**src/rtl/up_down_counter.sv**
```systemverilog
`default_nettype none
// ============================================================================
// Module      : up_down_counter
// Description : Synchronous, loadable, bidirectional binary counter.
//               On every rising edge of Clock the count is cleared, parallel
//               loaded, incremented or decremented (in that priority order).
//               Arithmetic is unsigned and wraps modulo 2^WIDTH.
// Ports       : Clock         - system clock, rising-edge active
//               Reset         - synchronous active-high clear
//               UpDown        - 1 = count up, 0 = count down
//               LoadCount     - synchronous parallel-load strobe
//               CounterLoad   - value loaded while LoadCount = 1
//               CounterOutput - current count, straight from the register
// Revision    : 1.0 - initial release
// ============================================================================
module up_down_counter #(
    parameter int WIDTH = 4
) (
    input  logic             Clock,
    input  logic             Reset,
    input  logic             UpDown,
    input  logic             LoadCount,
    input  logic [WIDTH-1:0] CounterLoad,
    output logic [WIDTH-1:0] CounterOutput
);

    localparam logic [WIDTH-1:0] c_ONE  = {{(WIDTH-1){1'b0}}, 1'b1};
    localparam logic [WIDTH-1:0] c_ZERO = '0;

    logic [WIDTH-1:0] r_count;
    logic [WIDTH-1:0] w_nextCount;

    // Wrap-around falls out of the WIDTH-bit truncation of the sum/difference.
    always_comb begin
        w_nextCount = r_count;
        if (LoadCount) begin
            w_nextCount = CounterLoad;
        end else if (UpDown) begin
            w_nextCount = r_count + c_ONE;
        end else begin
            w_nextCount = r_count - c_ONE;
        end
    end

    // Reset dominates load and count.
    always_ff @(posedge Clock) begin
        if (Reset) begin
            r_count <= c_ZERO;
        end else begin
            r_count <= w_nextCount;
        end
    end

    assign CounterOutput = r_count;

endmodule
`default_nettype wire

```
**config.mk**
```make
export PLATFORM = asap7
export DESIGN_NAME = up_down_counter
export DESIGN_NICKNAME = d
export VERILOG_FILES = /design/src/rtl/up_down_counter.sv
export SDC_FILE = /design/constraint.sdc
export NUM_CORES = 1
export LEC_CHECK = 0
export BUFFER_PORTS_ARGS = -buffer_cell BUFx2_ASAP7_75t_R
export CAP_MARGIN = 20
export CORE_AREA = 1 1 5.1 5.3
export CORNER = TC
export DETAILED_ROUTE_END_ITERATION = 12
export DIE_AREA = 0 0 6.1 6.3
export MAX_ROUTING_LAYER = M5
export PLACE_DENSITY = 0.41
export SYNTH_ARGS = -nofsm -noshare
export SYNTH_HDL_FRONTEND = slang
export SYNTH_SLANG_ARGS = --single-unit
```
**constraint.sdc**
```tcl
# times in ps, capacitances in fF
create_clock -name Clock -period 290 [get_ports Clock]
set_clock_uncertainty 10 [all_clocks]
set_input_delay 58 -clock Clock [delete_from_list [all_inputs] [get_ports Clock]]
set_output_delay 58 -clock Clock [all_outputs]
set_load 0.5 [all_outputs]
```
After elaboration in Yosys (flattened, before gate mapping)

Cells that the tools add are included.
W data, S select, Z words.

Output and inout bits: 4
Register bits after elaboration: 4
Logic and storage cells: 5
Input bits: 8

Add/sub/neg operators: 2
Muxes and demuxes: 2

Operators by type and width:

| operator              | number |
|---|---|
| $mux W4               | 2 |
| $add A4 B1 Y4 const B | 1 |
| $sub A4 B1 Y4 const B | 1 |

Logic depth before layout (Yosys ltp)

Gate-level depths: netlist of the first run.

Depth in word-level cells: 3
Gate-level depth with buffers: 6

Least setup slack after synthesis of the first run

No wires, ideal clock.

Path kind: reg-to-reg
Start: reg r_count[0] (netlist: CounterOutput[0])
End: reg r_count[2] (netlist: CounterOutput[2])
Data required time: 259.9 ps
Path buffers: 0
Data arrival time: 198.6 ps
Setup time: 20.1 ps
Cell stages (with the launch flop): 7
Path slack: 61.3 ps
Period minus slack after synthesis: 228.7 ps
Cell sequence: DFFHQNx1 > INVx1 > FAx1 > XOR2x1 > XNOR2x1 > NAND2x1 > OA211x2

Longest elaborated chain between the ends: 3
Elaborated cells on any way between the ends: 4

Ends and longest elaborated chain:

| item                                                  | line   | RTL |
|---|---|---|
| start: declaration                                    | 30     | `logic [WIDTH-1:0] r_count;` |
| start signal: assignment                              | 48     | `r_count <= c_ZERO;` |
| start signal: assignment                              | 50     | `r_count <= w_nextCount;` |
| $sub A4 B1 Y4 / $add A4 B1 Y4 (equally long branches) | 41, 39 |  |
| $mux W4 (*)                                           | 38     | `end else if (UpDown) begin` |
| $mux W4 (*)                                           | 36     | `if (LoadCount) begin` |

Every way passes the cells marked *; elsewhere a longest branch is shown, timed or not.
A chain may end at the register's enable or synchronous reset.

Worst setup path in the final report of the first run

Ends and elaborated chain as after synthesis.

==> results of run 1 <==
==> where the power goes <==
part           total [mW]  switching (mW)  leakage [nW]  internal (mW)
combinational      0.0144         0.00680          2.36        0.00761
clock              0.0170         0.00658         0.205         0.0104
sequential         0.0195         0.00112         0.913         0.0183
total              0.0509          0.0145          3.48         0.0364
==> per-stage QoR <==
stage          hold WS [ps]  utilization  power (mW)  instances
6_report               43.3        0.330      0.0509         71
5_1_grt                42.9        0.330      0.0530         71
4_1_cts                43.3        0.330      0.0513         71
3_5_place_dp           57.6        0.316      0.0343         68
3_3_place_gp           57.4        0.316      0.0341         68
2_1_floorplan          55.2            -      0.0298         27
==> kinds of logic (layout without fill, tap and decap cells) <==
group           Yosys count  count (layout)
fa+ha+maj                 1               1
compound gates            5               5
flops                     4               4
simple gates              8               8
buf+inv                   7              21
xor+xnor                  2               2
==> worst max-delay path by stage <==
stage	slack, ps	to
floorplan	61	CounterOutput[2]
global route	47	CounterOutput[2]
finish	56	CounterOutput[2]
detailed placement	47	CounterOutput[2]
CTS	54	CounterOutput[2]
global placement	50	CounterOutput[2]
==> per-layer routing <==
metal  global-route usage  vias up
M7                      -        -
M4                 0.0161       11
M5                 0.0316        0
M2                 0.0420      140
M6                      -        0
M1                      -      111
M3                 0.0399       17
==> final cells by class <==
class / instances / area (um2) / area share
tap: 30 / 0.875 / 0.162
inverter: 7 / 0.350 / 0.0647
timing repair buffer: 11 / 0.802 / 0.148
multi-input combinational: 16 / 2.00 / 0.369
sequential: 4 / 1.17 / 0.216
clock buffer: 3 / 0.219 / 0.0404
==> synthesized netlist by cell type <==
cell,number
INVx1,4
INVx2,3
NAND2x1,2
OA211x2,2
OR4x1,2
XOR2x1,1
AOI211x1,1
AND4x2,1
NOR3x1,1
AO21x1,1
AND2x2,2
OAI21x1,1
DFFHQNx1,4
FAx1,1
XNOR2x1,1
==> worst reg2reg max path: stages (launching register included) <==
cell	delay, ps
DFFHQNx1	57
INVx1	24
FAx1	35
XOR2x1	32
XNOR2x1	25
NAND2x1	9
OA211x2	36
==> summary.md, run 1 <==
| Metric | Value |
|---|---|
| Status | finished clean |
| Largest register FFs | 4 |
| Tcrit/Tclk final | 0.809 |
| Slowest CP cell | DFFHQNx1 |
| Top delay family on crit path | flip-flops |
| Antenna viol nets, final | 0 |
| CTS tree | done |
| Global Route Usage Sum | 0.0333 |
| Clock transition at path regs | 10 ps |
| Syn nets | 36 |
| Largest family of logic cells by synthesized area | simple AND/OR/NAND/NOR gates |
| Post-CTS Setup Inserts | 0 |
| Die Width | a little over 6 um |
| Max Used Layer | M5 |
| Top cells by area, synth | DFFHQNx1, OA211x2, FAx1 |
| Lkg Pwr | ~3.5 nW |
| Routed M4 length | ~6 um |
| Compound-Gate Fraction of Synth Area | 0.174 |
| Worst setup slack after layout | roughly 56 ps |
| Fin. Hold Viols | 0 |
| Yosys reg bits | 4 |
| Adder-Cell Fraction of Synth Area | 0.0581 |
| Drt first pass iters | 1 |
| Max_slew headroom | 0.845 |
| Area grow syn2layout | 53.9% |
| Gr ovfl total | 0 |
| CP Cell Sequence | INVx1, FAx1, XOR2x1, XNOR2x1, NAND2x1, OA211x2 |
| WHS Endpoint | CounterOutput[3] |
| DRT iter0 DRCs | 0 |
| Area leader, netlist | DFFHQNx1 |
| Wirelength, routed | 67 um |
| Commonest non-fill, non-tap cell in the layout | BUFx2 |
| Layout Nets | 52 |
| Post_cts resized | 0 |
| Placed Area | between 5 and 6 um2 |
| WP data arrival | 253 ps |
| Worst R2R Path Depth | 6 |
| HPWL Detailed | between 50 and 60 um |
| Xor/xnor share of the synthesized area | 0.0996 |
| Cells after Synth | 27 |
| Seq/Total Area, Yosys | 0.332 |
| Ys Warns | 1 |
| Worst-path maximum fanout | 3 |
| RSZ-0062 raised after global routing | false |
| IO Port Bufs | 11 |
| Minimum clock period | around 230 ps |
| Number of remaining DRC errors | 0 |
| Setup crit end kind | flop |
| Core box area | around 16 um2 |
| Fill cells | slightly above 90 |
| Worst Min Path Start | CounterLoad[3] |
| FP Rows | 15 |
| Synth Area per Inst | around 0.13 um2 |
| Setup slack at placement | 47.5 ps |
| Peak supply drop | approximately 1.4 mV |
| Clk Latency, worst-skew pair | roughly 34 ps |
| F_max | between 4 and 5 GHz |
| Critical path startpoint category | flop |
| Final setup fails | 0 |
| Share of cells above drive strength 1 | 0.537 |
| Largest net degree at the start of global routing | 8 |
| Wire length on M3 | around 30 um |
| Crit path largest cell delay | 57 ps |
| Worst setup path class | flop to flop |
| H-tree depth | 1 |
| Reg2reg setup slack | between 50 and 60 ps |
| Simple-Gate Fraction of Synth Area | 0.237 |
| Yosys cell types | 15 |
| WL M2 | 22 um |
| Die H | 6.30 um |
| Post-synth top area share | 0.332 |
| R2r endpoint | CounterOutput[2] |
| Top-Level Pins | 12 |
| Hold path cells | 3 |
| Root Driver | BUFx2 |
| R2R Path Start | CounterOutput[0] |
| Worst Setup SP | CounterOutput[0] |
| CTS Hold Buffers Added | 0 |
| Number of CTS-inserted buffers | 3 |
| Critical Path Stages | 6 |
| Hold Path Class | input pin to flop |
| Final instance area | ~5.4 um2 |
| Clk sinks | 4 |
| Post-Route Setup TNS | 0 ps |
| Power per Cell Area | roughly 9400 mW/mm2 |
| GP Congestion | ~0.47 |
| Vias | ~280 |
| Max Cap Violations | 0 |
| Drt wl/cell | between 0.9 and 1 um |
| Slew Viols, Final | 0 |
| Vias per cell | between 3 and 4 |
| N_diodes | 0 |
| Die area | 38.4 um2 |
| Most frequent cells in the layout | BUFx2, DFFHQNx1, INVx1 |
| First-pass GRT wire length | about 110 um |
| Vias in the first global route | around 290 |
| Mapped Area | 3.51 um2 |
| Buf/Inv on CP | 1 |
| Data required, critical path | about 310 ps |
| Initial core utilization | 0.214 |
| Clock buffer depth | 2 |
| Worst-margin pin slew | roughly 50 ps |
No activity file was read; power rests on OpenSTA's default activity.
==> run 2: changes to the inputs <==
==> constraint.sdc (replaced) <==
# times in ps, capacitances in fF
create_clock -name Clock -period 245 [get_ports Clock]
set_clock_uncertainty 10 [all_clocks]
set_input_delay 49 -clock Clock [delete_from_list [all_inputs] [get_ports Clock]]
set_output_delay 49 -clock Clock [all_outputs]
set_load 0.5 [all_outputs]
==> run 2 against run 1 <==
  * Die area stayed put
  * Routed wire length fell by 3.0%
  * Highest routed layer unchanged
  * Flip-flop and latch count stayed put
==> summary.md, run 2 (synthesis results as in run 1) <==
| Metric | Value |
|---|---|
| Status | finished clean |
| Final setup fails | 0 (unchanged) |
| Clk Latency, worst-skew pair | 34 ps (about the same) |
| Top-Level Pins | 12 (unchanged) |
| Hold Path Class | input pin to flop |
| Drt wl/cell | 0.915 um (-3.0%) |
| Layout Nets | 52 (unchanged) |
| Die Width | 6.10 um (unchanged) |
| Slowest CP cell | DFFHQNx1 |
| IO Port Bufs | 11 (unchanged) |
| Worst R2R Path Depth | 6 (unchanged) |
| Commonest non-fill, non-tap cell in the layout | BUFx2 |
| Vias per cell | 3.79 (-3.6%) |
| Core box area | 16.4 um2 (unchanged) |
| Worst Setup SP | CounterOutput[0] |
| Data required, critical path | 264 ps (-45 ps) |
| Worst-path maximum fanout | 3 (unchanged) |
| Largest net degree at the start of global routing | 8 (unchanged) |
| WP data arrival | 251 ps (-2 ps) |
| Die H | 6.30 um (unchanged) |
| Wirelength, routed | 65 um (-3.0%) |
| H-tree depth | 1 (unchanged) |
| FP Rows | 15 (unchanged) |
| Peak supply drop | 1.92 mV (+38%) |
| Max_slew headroom | 0.850 (+0.00449) |
| First-pass GRT wire length | 104 um (-6.3%) |
| Clock transition at path regs | 10 ps (about the same) |
| Minimum clock period | 233 ps (-1.53 ps) |
| CTS tree | done |
| Tcrit/Tclk final | 0.951 (+0.142) |
| Most frequent cells in the layout | BUFx2, DFFHQNx1, INVx1 |
| Global Route Usage Sum | 0.0320 (-0.00126) |
| Top delay family on crit path | flip-flops |
| HPWL Detailed | 55.7 um (-3.6%) |
| Max Cap Violations | 0 (unchanged) |
| Antenna viol nets, final | 0 (unchanged) |
| R2R Path Start | CounterOutput[0] |
| Clock buffer depth | 2 (unchanged) |
| Number of remaining DRC errors | 0 (unchanged) |
| Fin. Hold Viols | 0 (unchanged) |
| Root Driver | BUFx2 |
| Post-CTS Setup Inserts | 0 (unchanged) |
| N_diodes | 0 (unchanged) |
| Crit path to | CounterOutput[2] |
| Total Power | 0.0598 mW (+18%) |
| DRT iter0 DRCs | 0 (unchanged) |
| CP Cell Sequence | INVx1, FAx1, XOR2x1, XNOR2x1, NAND2x1, OA211x2 |
| Worst-margin pin slew | 48.1 ps (-1.44 ps) |
| Number of CTS-inserted buffers | 3 (unchanged) |
| Critical Path Stages | 6 (unchanged) |
| Buf/Inv on CP | 1 (unchanged) |
| CTS Hold Buffers Added | 0 (unchanged) |
| Initial core utilization | 0.214 (unchanged) |
| Worst setup path class | flop to flop |
| GP Congestion | 0.472 (about the same) |
| Setup crit end kind | flop |
| Die area | 38.4 um2 (unchanged) |
| Area grow syn2layout | 53.9% (unchanged) |
| Post_cts resized | 0 (unchanged) |
| Critical path startpoint category | flop |
| Vias in the first global route | 279 (-4.1%) |
| R2r endpoint | CounterOutput[2] |
| Clk sinks | 4 (unchanged) |
| Share of cells above drive strength 1 | 0.537 (unchanged) |
| F_max | 4.29 GHz (+0.66%) |
| Largest register FFs | 4 (unchanged) |
| Vias | 269 (-3.6%) |
| Fill cells | 83 (-8.8%) |
| Final std cells w/o fill | 71 (unchanged) |
| Lkg Pwr | 3.48 nW (unchanged) |
| Power per Cell Area | 11100 mW/mm2 (+18%) |
| Gr ovfl total | 0 (unchanged) |
| Post-Route Setup TNS | 0 ps (unchanged) |
| Placed Instances | 68 (unchanged) |
| Drt first pass iters | 1 (unchanged) |
| Reg2reg setup slack | 12 ps (-43 ps) |
| Slew Viols, Final | 0 (unchanged) |
| Crit path largest cell delay | 57 ps (about the same) |
| RSZ-0062 raised after global routing | false |
[run 2: cell counts in the layout (fill, tap and decap cells not counted)]
No cell type changed its count.
[run 2: power breakdown]
group          internal, mW  switching, mW  total, mW  leakage (nW)
logic               0.00901        0.00793     0.0169          2.36
clock network        0.0123        0.00758     0.0199         0.205
registers            0.0217        0.00129     0.0230         0.913
total                0.0430         0.0168     0.0598          3.48
[run 2: per-layer routing]
| metal | wire (um) | global-route usage | vias up |
|---|---|---|---|
| M7 | 0 | - | - |
| M2 | 21 | 0.0358 | 130 |
| M4 | 7 | 0.0172 | 10 |
| M3 | 29 | 0.0399 | 16 |
| M6 | 0 | - | 0 |
| M5 | 7 | 0.0316 | 0 |
| M1 | - | - | 113 |
[run 2: through the flow]
step / cell area, um2 / setup WS, ps / utilization / hold WS (ps)
floorplan: 3.51 / 16.3 / - / 48.5
finish: 5.41 / 12.0 / 0.330 / 34.4
CTS: 5.41 / 10.6 / 0.330 / 34.2
global placement: 5.19 / 8.73 / 0.316 / 57.4
global route: 5.41 / 5.24 / 0.330 / 34.5
detailed placement: 5.19 / 8.08 / 0.316 / 57.8
[run 2: tightest hold or removal path: stages]
cell and delay, ps:
BUFx2 16, OAI21x1 12, NOR3x1 13
[run 2: worst min path at each step]
stage	from	end	cells after the start
2_1_floorplan	LoadCount	CounterOutput[3]	2
3_3_place_gp	CounterOutput[3]	CounterOutput[3]	2
3_5_place_dp	CounterOutput[3]	CounterOutput[3]	2
4_1_cts	CounterLoad[3]	CounterOutput[3]	3
5_1_grt	CounterLoad[3]	CounterOutput[3]	3
6_report	CounterLoad[3]	CounterOutput[3]	3
[run 2: cell type report]
type                    count  area, um2  share of cell area
inverters                   7      0.350              0.0647
flip-flops and latches      4       1.17               0.216
multi-input cells          16       2.00               0.369
repair buffers             11      0.802               0.148
well taps                  30      0.875               0.162
clock buffers               3      0.219              0.0404
==> run 3: changes to the inputs <==
--- a/config.mk
+++ b/config.mk
@@ -12,7 +12,7 @@
 export DETAILED_ROUTE_END_ITERATION = 12
 export DIE_AREA = 0 0 6.1 6.3
 export MAX_ROUTING_LAYER = M5
-export PLACE_DENSITY = 0.41
+export PLACE_DENSITY_LB_ADDON = 0.1
 export SYNTH_ARGS = -nofsm -noshare
 export SYNTH_HDL_FRONTEND = slang
 export SYNTH_SLANG_ARGS = --single-unit
==> run 3 against run 2 <==
  * Sequential share of layout area shrank 0.34 points
  * Via count grew 3.0%
  * Combinational power grew 5%
  * Flip-flop and latch count is the same
  * Register-to-register slack gained 4 ps
  * Power grew 0.52%
  * Worst hold slack gained 0.52 ps
  * Highest routed layer unchanged
  * First-iteration DRC count is the same
  * Maximum frequency grew 1.6%
  * Utilization grew 0.53 points
==> summary.md, run 3 (synthesis results as in run 1) <==
| Metric | Value |
|---|---|
| Status | finished clean |
| Setup crit end kind | flop |
| Max Cap Violations | 0 (unchanged) |
| Number of remaining DRC errors | 0 (unchanged) |
| Worst setup path class | flop to flop |
| First-pass GRT wire length | 120 um (+15%) |
| Wire length on M3 | 31 um (+6.9%) |
| Number of CTS-inserted buffers | 3 (unchanged) |
| Reg2reg setup slack | 16 ps (+4 ps) |
| Tcrit/Tclk final | 0.936 (-0.0145) |
| Worst-margin pin slew | 48.9 ps (+0.734 ps) |
| Worst R2R Path Depth | 6 (unchanged) |
| Vias per cell | 3.85 (+1.5%) |
| Die H | 6.30 um (unchanged) |
| DRT iter0 DRCs | 0 (unchanged) |
| Worst Min Path Start | CounterLoad[3] |
| Root Driver | BUFx2 |
| Vias in the first global route | 323 (+16%) |
| Slew Viols, Final | 0 (unchanged) |
| Hold path cells | 3 (unchanged) |
| GP Congestion | 0.486 (+3.0%) |
| Final setup fails | 0 (unchanged) |
| Data required, critical path | 255 ps (-8 ps) |
| Layout Nets | 53 (+1.9%) |
| Peak supply drop | 1.86 mV (-3.1%) |
| Minimum clock period | 229 ps (-3.56 ps) |
| Drt wl/cell | 0.944 um (+3.2%) |
| Die Width | 6.10 um (unchanged) |
| IO Port Bufs | 11 (unchanged) |
| Area grow syn2layout | 56.4% |
| Fin. Hold Viols | 0 (unchanged) |
| Post-Route Setup TNS | 0 ps (unchanged) |
| Drt first pass iters | 1 (unchanged) |
| HPWL Detailed | 59.2 um (+6.3%) |
| Top-Level Pins | 12 (unchanged) |
| R2r endpoint | CounterOutput[2] |
| Global Route Usage Sum | 0.0348 (+0.00274) |
| F_max | 4.36 GHz (+1.6%) |
| Hold Path Class | input pin to flop |
| WL M2 | 24 um (+14%) |
| CTS tree | done |
| Top delay family on crit path | XOR/XNOR gates |
| Routed M4 length | 8 um (+14%) |
| Die area | 38.4 um2 (unchanged) |
| Largest net degree at the start of global routing | 8 (unchanged) |
| Max_slew headroom | 0.847 (-0.00229) |
| Clk sinks | 4 (unchanged) |
| Clock transition at path regs | 9 ps (about the same) |
| Critical path startpoint category | flop |
| Slowest CP cell | DFFHQNx1 |
| Vias | 277 (+3.0%) |
| Largest register FFs | 4 (unchanged) |
| Antenna viol nets, final | 0 (unchanged) |
| Commonest non-fill, non-tap cell in the layout | BUFx2 |
| N_diodes | 0 (unchanged) |
| H-tree depth | 1 (unchanged) |
| Crit path largest cell delay | 51 ps (-6 ps) |
| R2R Path Start | CounterOutput[0] |
| Share of cells above drive strength 1 | 0.548 (+0.0110) |
| CP Cell Sequence | INVx1, FAx1, XOR2x1, XNOR2x1, NAND2x1, OA211x2 |
| Core box area | 16.4 um2 (unchanged) |
| FP Rows | 15 (unchanged) |
| Lkg Pwr | 3.61 nW (+3.7%) |
| Post-CTS Setup Inserts | 0 (unchanged) |
| Buf/Inv on CP | 1 (unchanged) |
| Initial core utilization | 0.214 (unchanged) |
| WP data arrival | 240 ps (-12 ps) |
| Min Hold Slack | 35.0 ps (+0.521 ps) |
| CTS Hold Buffers Added | 0 (unchanged) |
| Power per Cell Area | 10900 mW/mm2 (-1.1%) |
| Worst-path maximum fanout | 3 (unchanged) |
| Wirelength, routed | 68 um (+4.6%) |
| Gr ovfl total | 0 (unchanged) |
| Post_cts resized | 0 (unchanged) |
| Clk Latency, worst-skew pair | 34 ps (about the same) |
| Most frequent cells in the layout | BUFx2, DFFHQNx1, INVx1 |
| Clock buffer depth | 2 (unchanged) |
| RSZ-0062 raised after global routing | false |
| WHS Endpoint | CounterOutput[3] |
==> run 3: where the power goes <==
| part | internal [mW] | leakage (nW) | switching (mW) | total, mW |
|---|---|---|---|---|
| Sequential | 0.0217 | 0.913 | 0.00124 | 0.0230 |
| Clock | 0.0123 | 0.205 | 0.00717 | 0.0195 |
| Combinational | 0.00941 | 2.49 | 0.00830 | 0.0177 |
| Total | 0.0434 | 3.61 | 0.0167 | 0.0601 |
==> run 3: worst max path at each step <==
stage	slack, ps	end	startpoint	cells after the start
after floorplan	16	CounterOutput[2]	CounterOutput[0]	6
after global placement	14	CounterOutput[2]	UpDown	7
after detailed placement	11	CounterOutput[2]	UpDown	7
after CTS	15	CounterOutput[2]	CounterOutput[0]	6
after global routing	9	CounterOutput[2]	CounterOutput[0]	6
final	16	CounterOutput[2]	CounterOutput[0]	6
==> run 3: layout make-up <==
| type | count | area [um2] |
|---|---|---|
| Clock buffer | 3 | 0.219 |
| Fill cell | 96 | 10.9 |
| Inverter | 7 | 0.350 |
| Multi-Input combinational cell | 16 | 2.00 |
| Sequential cell | 4 | 1.17 |
| Tap cell | 30 | 0.875 |
| Timing Repair Buffer | 12 | 0.889 |
==> run 3: through the flow <==
stage | cell area [um2] | util | std cells | power, mW | worst slack [ps]
3_5_place_dp | 5.28 | 0.322 | 69 | 0.0412 | 10.7
2_1_floorplan | 3.51 | - | 27 | 0.0353 | 16.3
3_3_place_gp | 5.28 | 0.322 | 69 | 0.0410 | 13.8
4_1_cts | 5.50 | 0.335 | 72 | 0.0608 | 14.8
6_report | 5.50 | 0.335 | 72 | 0.0601 | 15.6
5_1_grt | 5.50 | 0.335 | 72 | 0.0631 | 9.00
==> run 3: worst min-delay path, cell delays in order <==
cell     delay, ps
BUFx2           16
OAI21x1         12
NOR3x1          13
==> run 3: layer usage <==
| layer | part of all wire | global-route usage | up-vias |
|---|---|---|---|
| M1 | - | - | 115 |
| M2 | 0.35 | 0.0501 | 139 |
| M3 | 0.46 | 0.0439 | 17 |
| M4 | 0.12 | 0.0229 | 6 |
| M5 | 0.059 | 0.0174 | 0 |
| M6 | 0 | - | 0 |
| M7 | 0 | - | - |
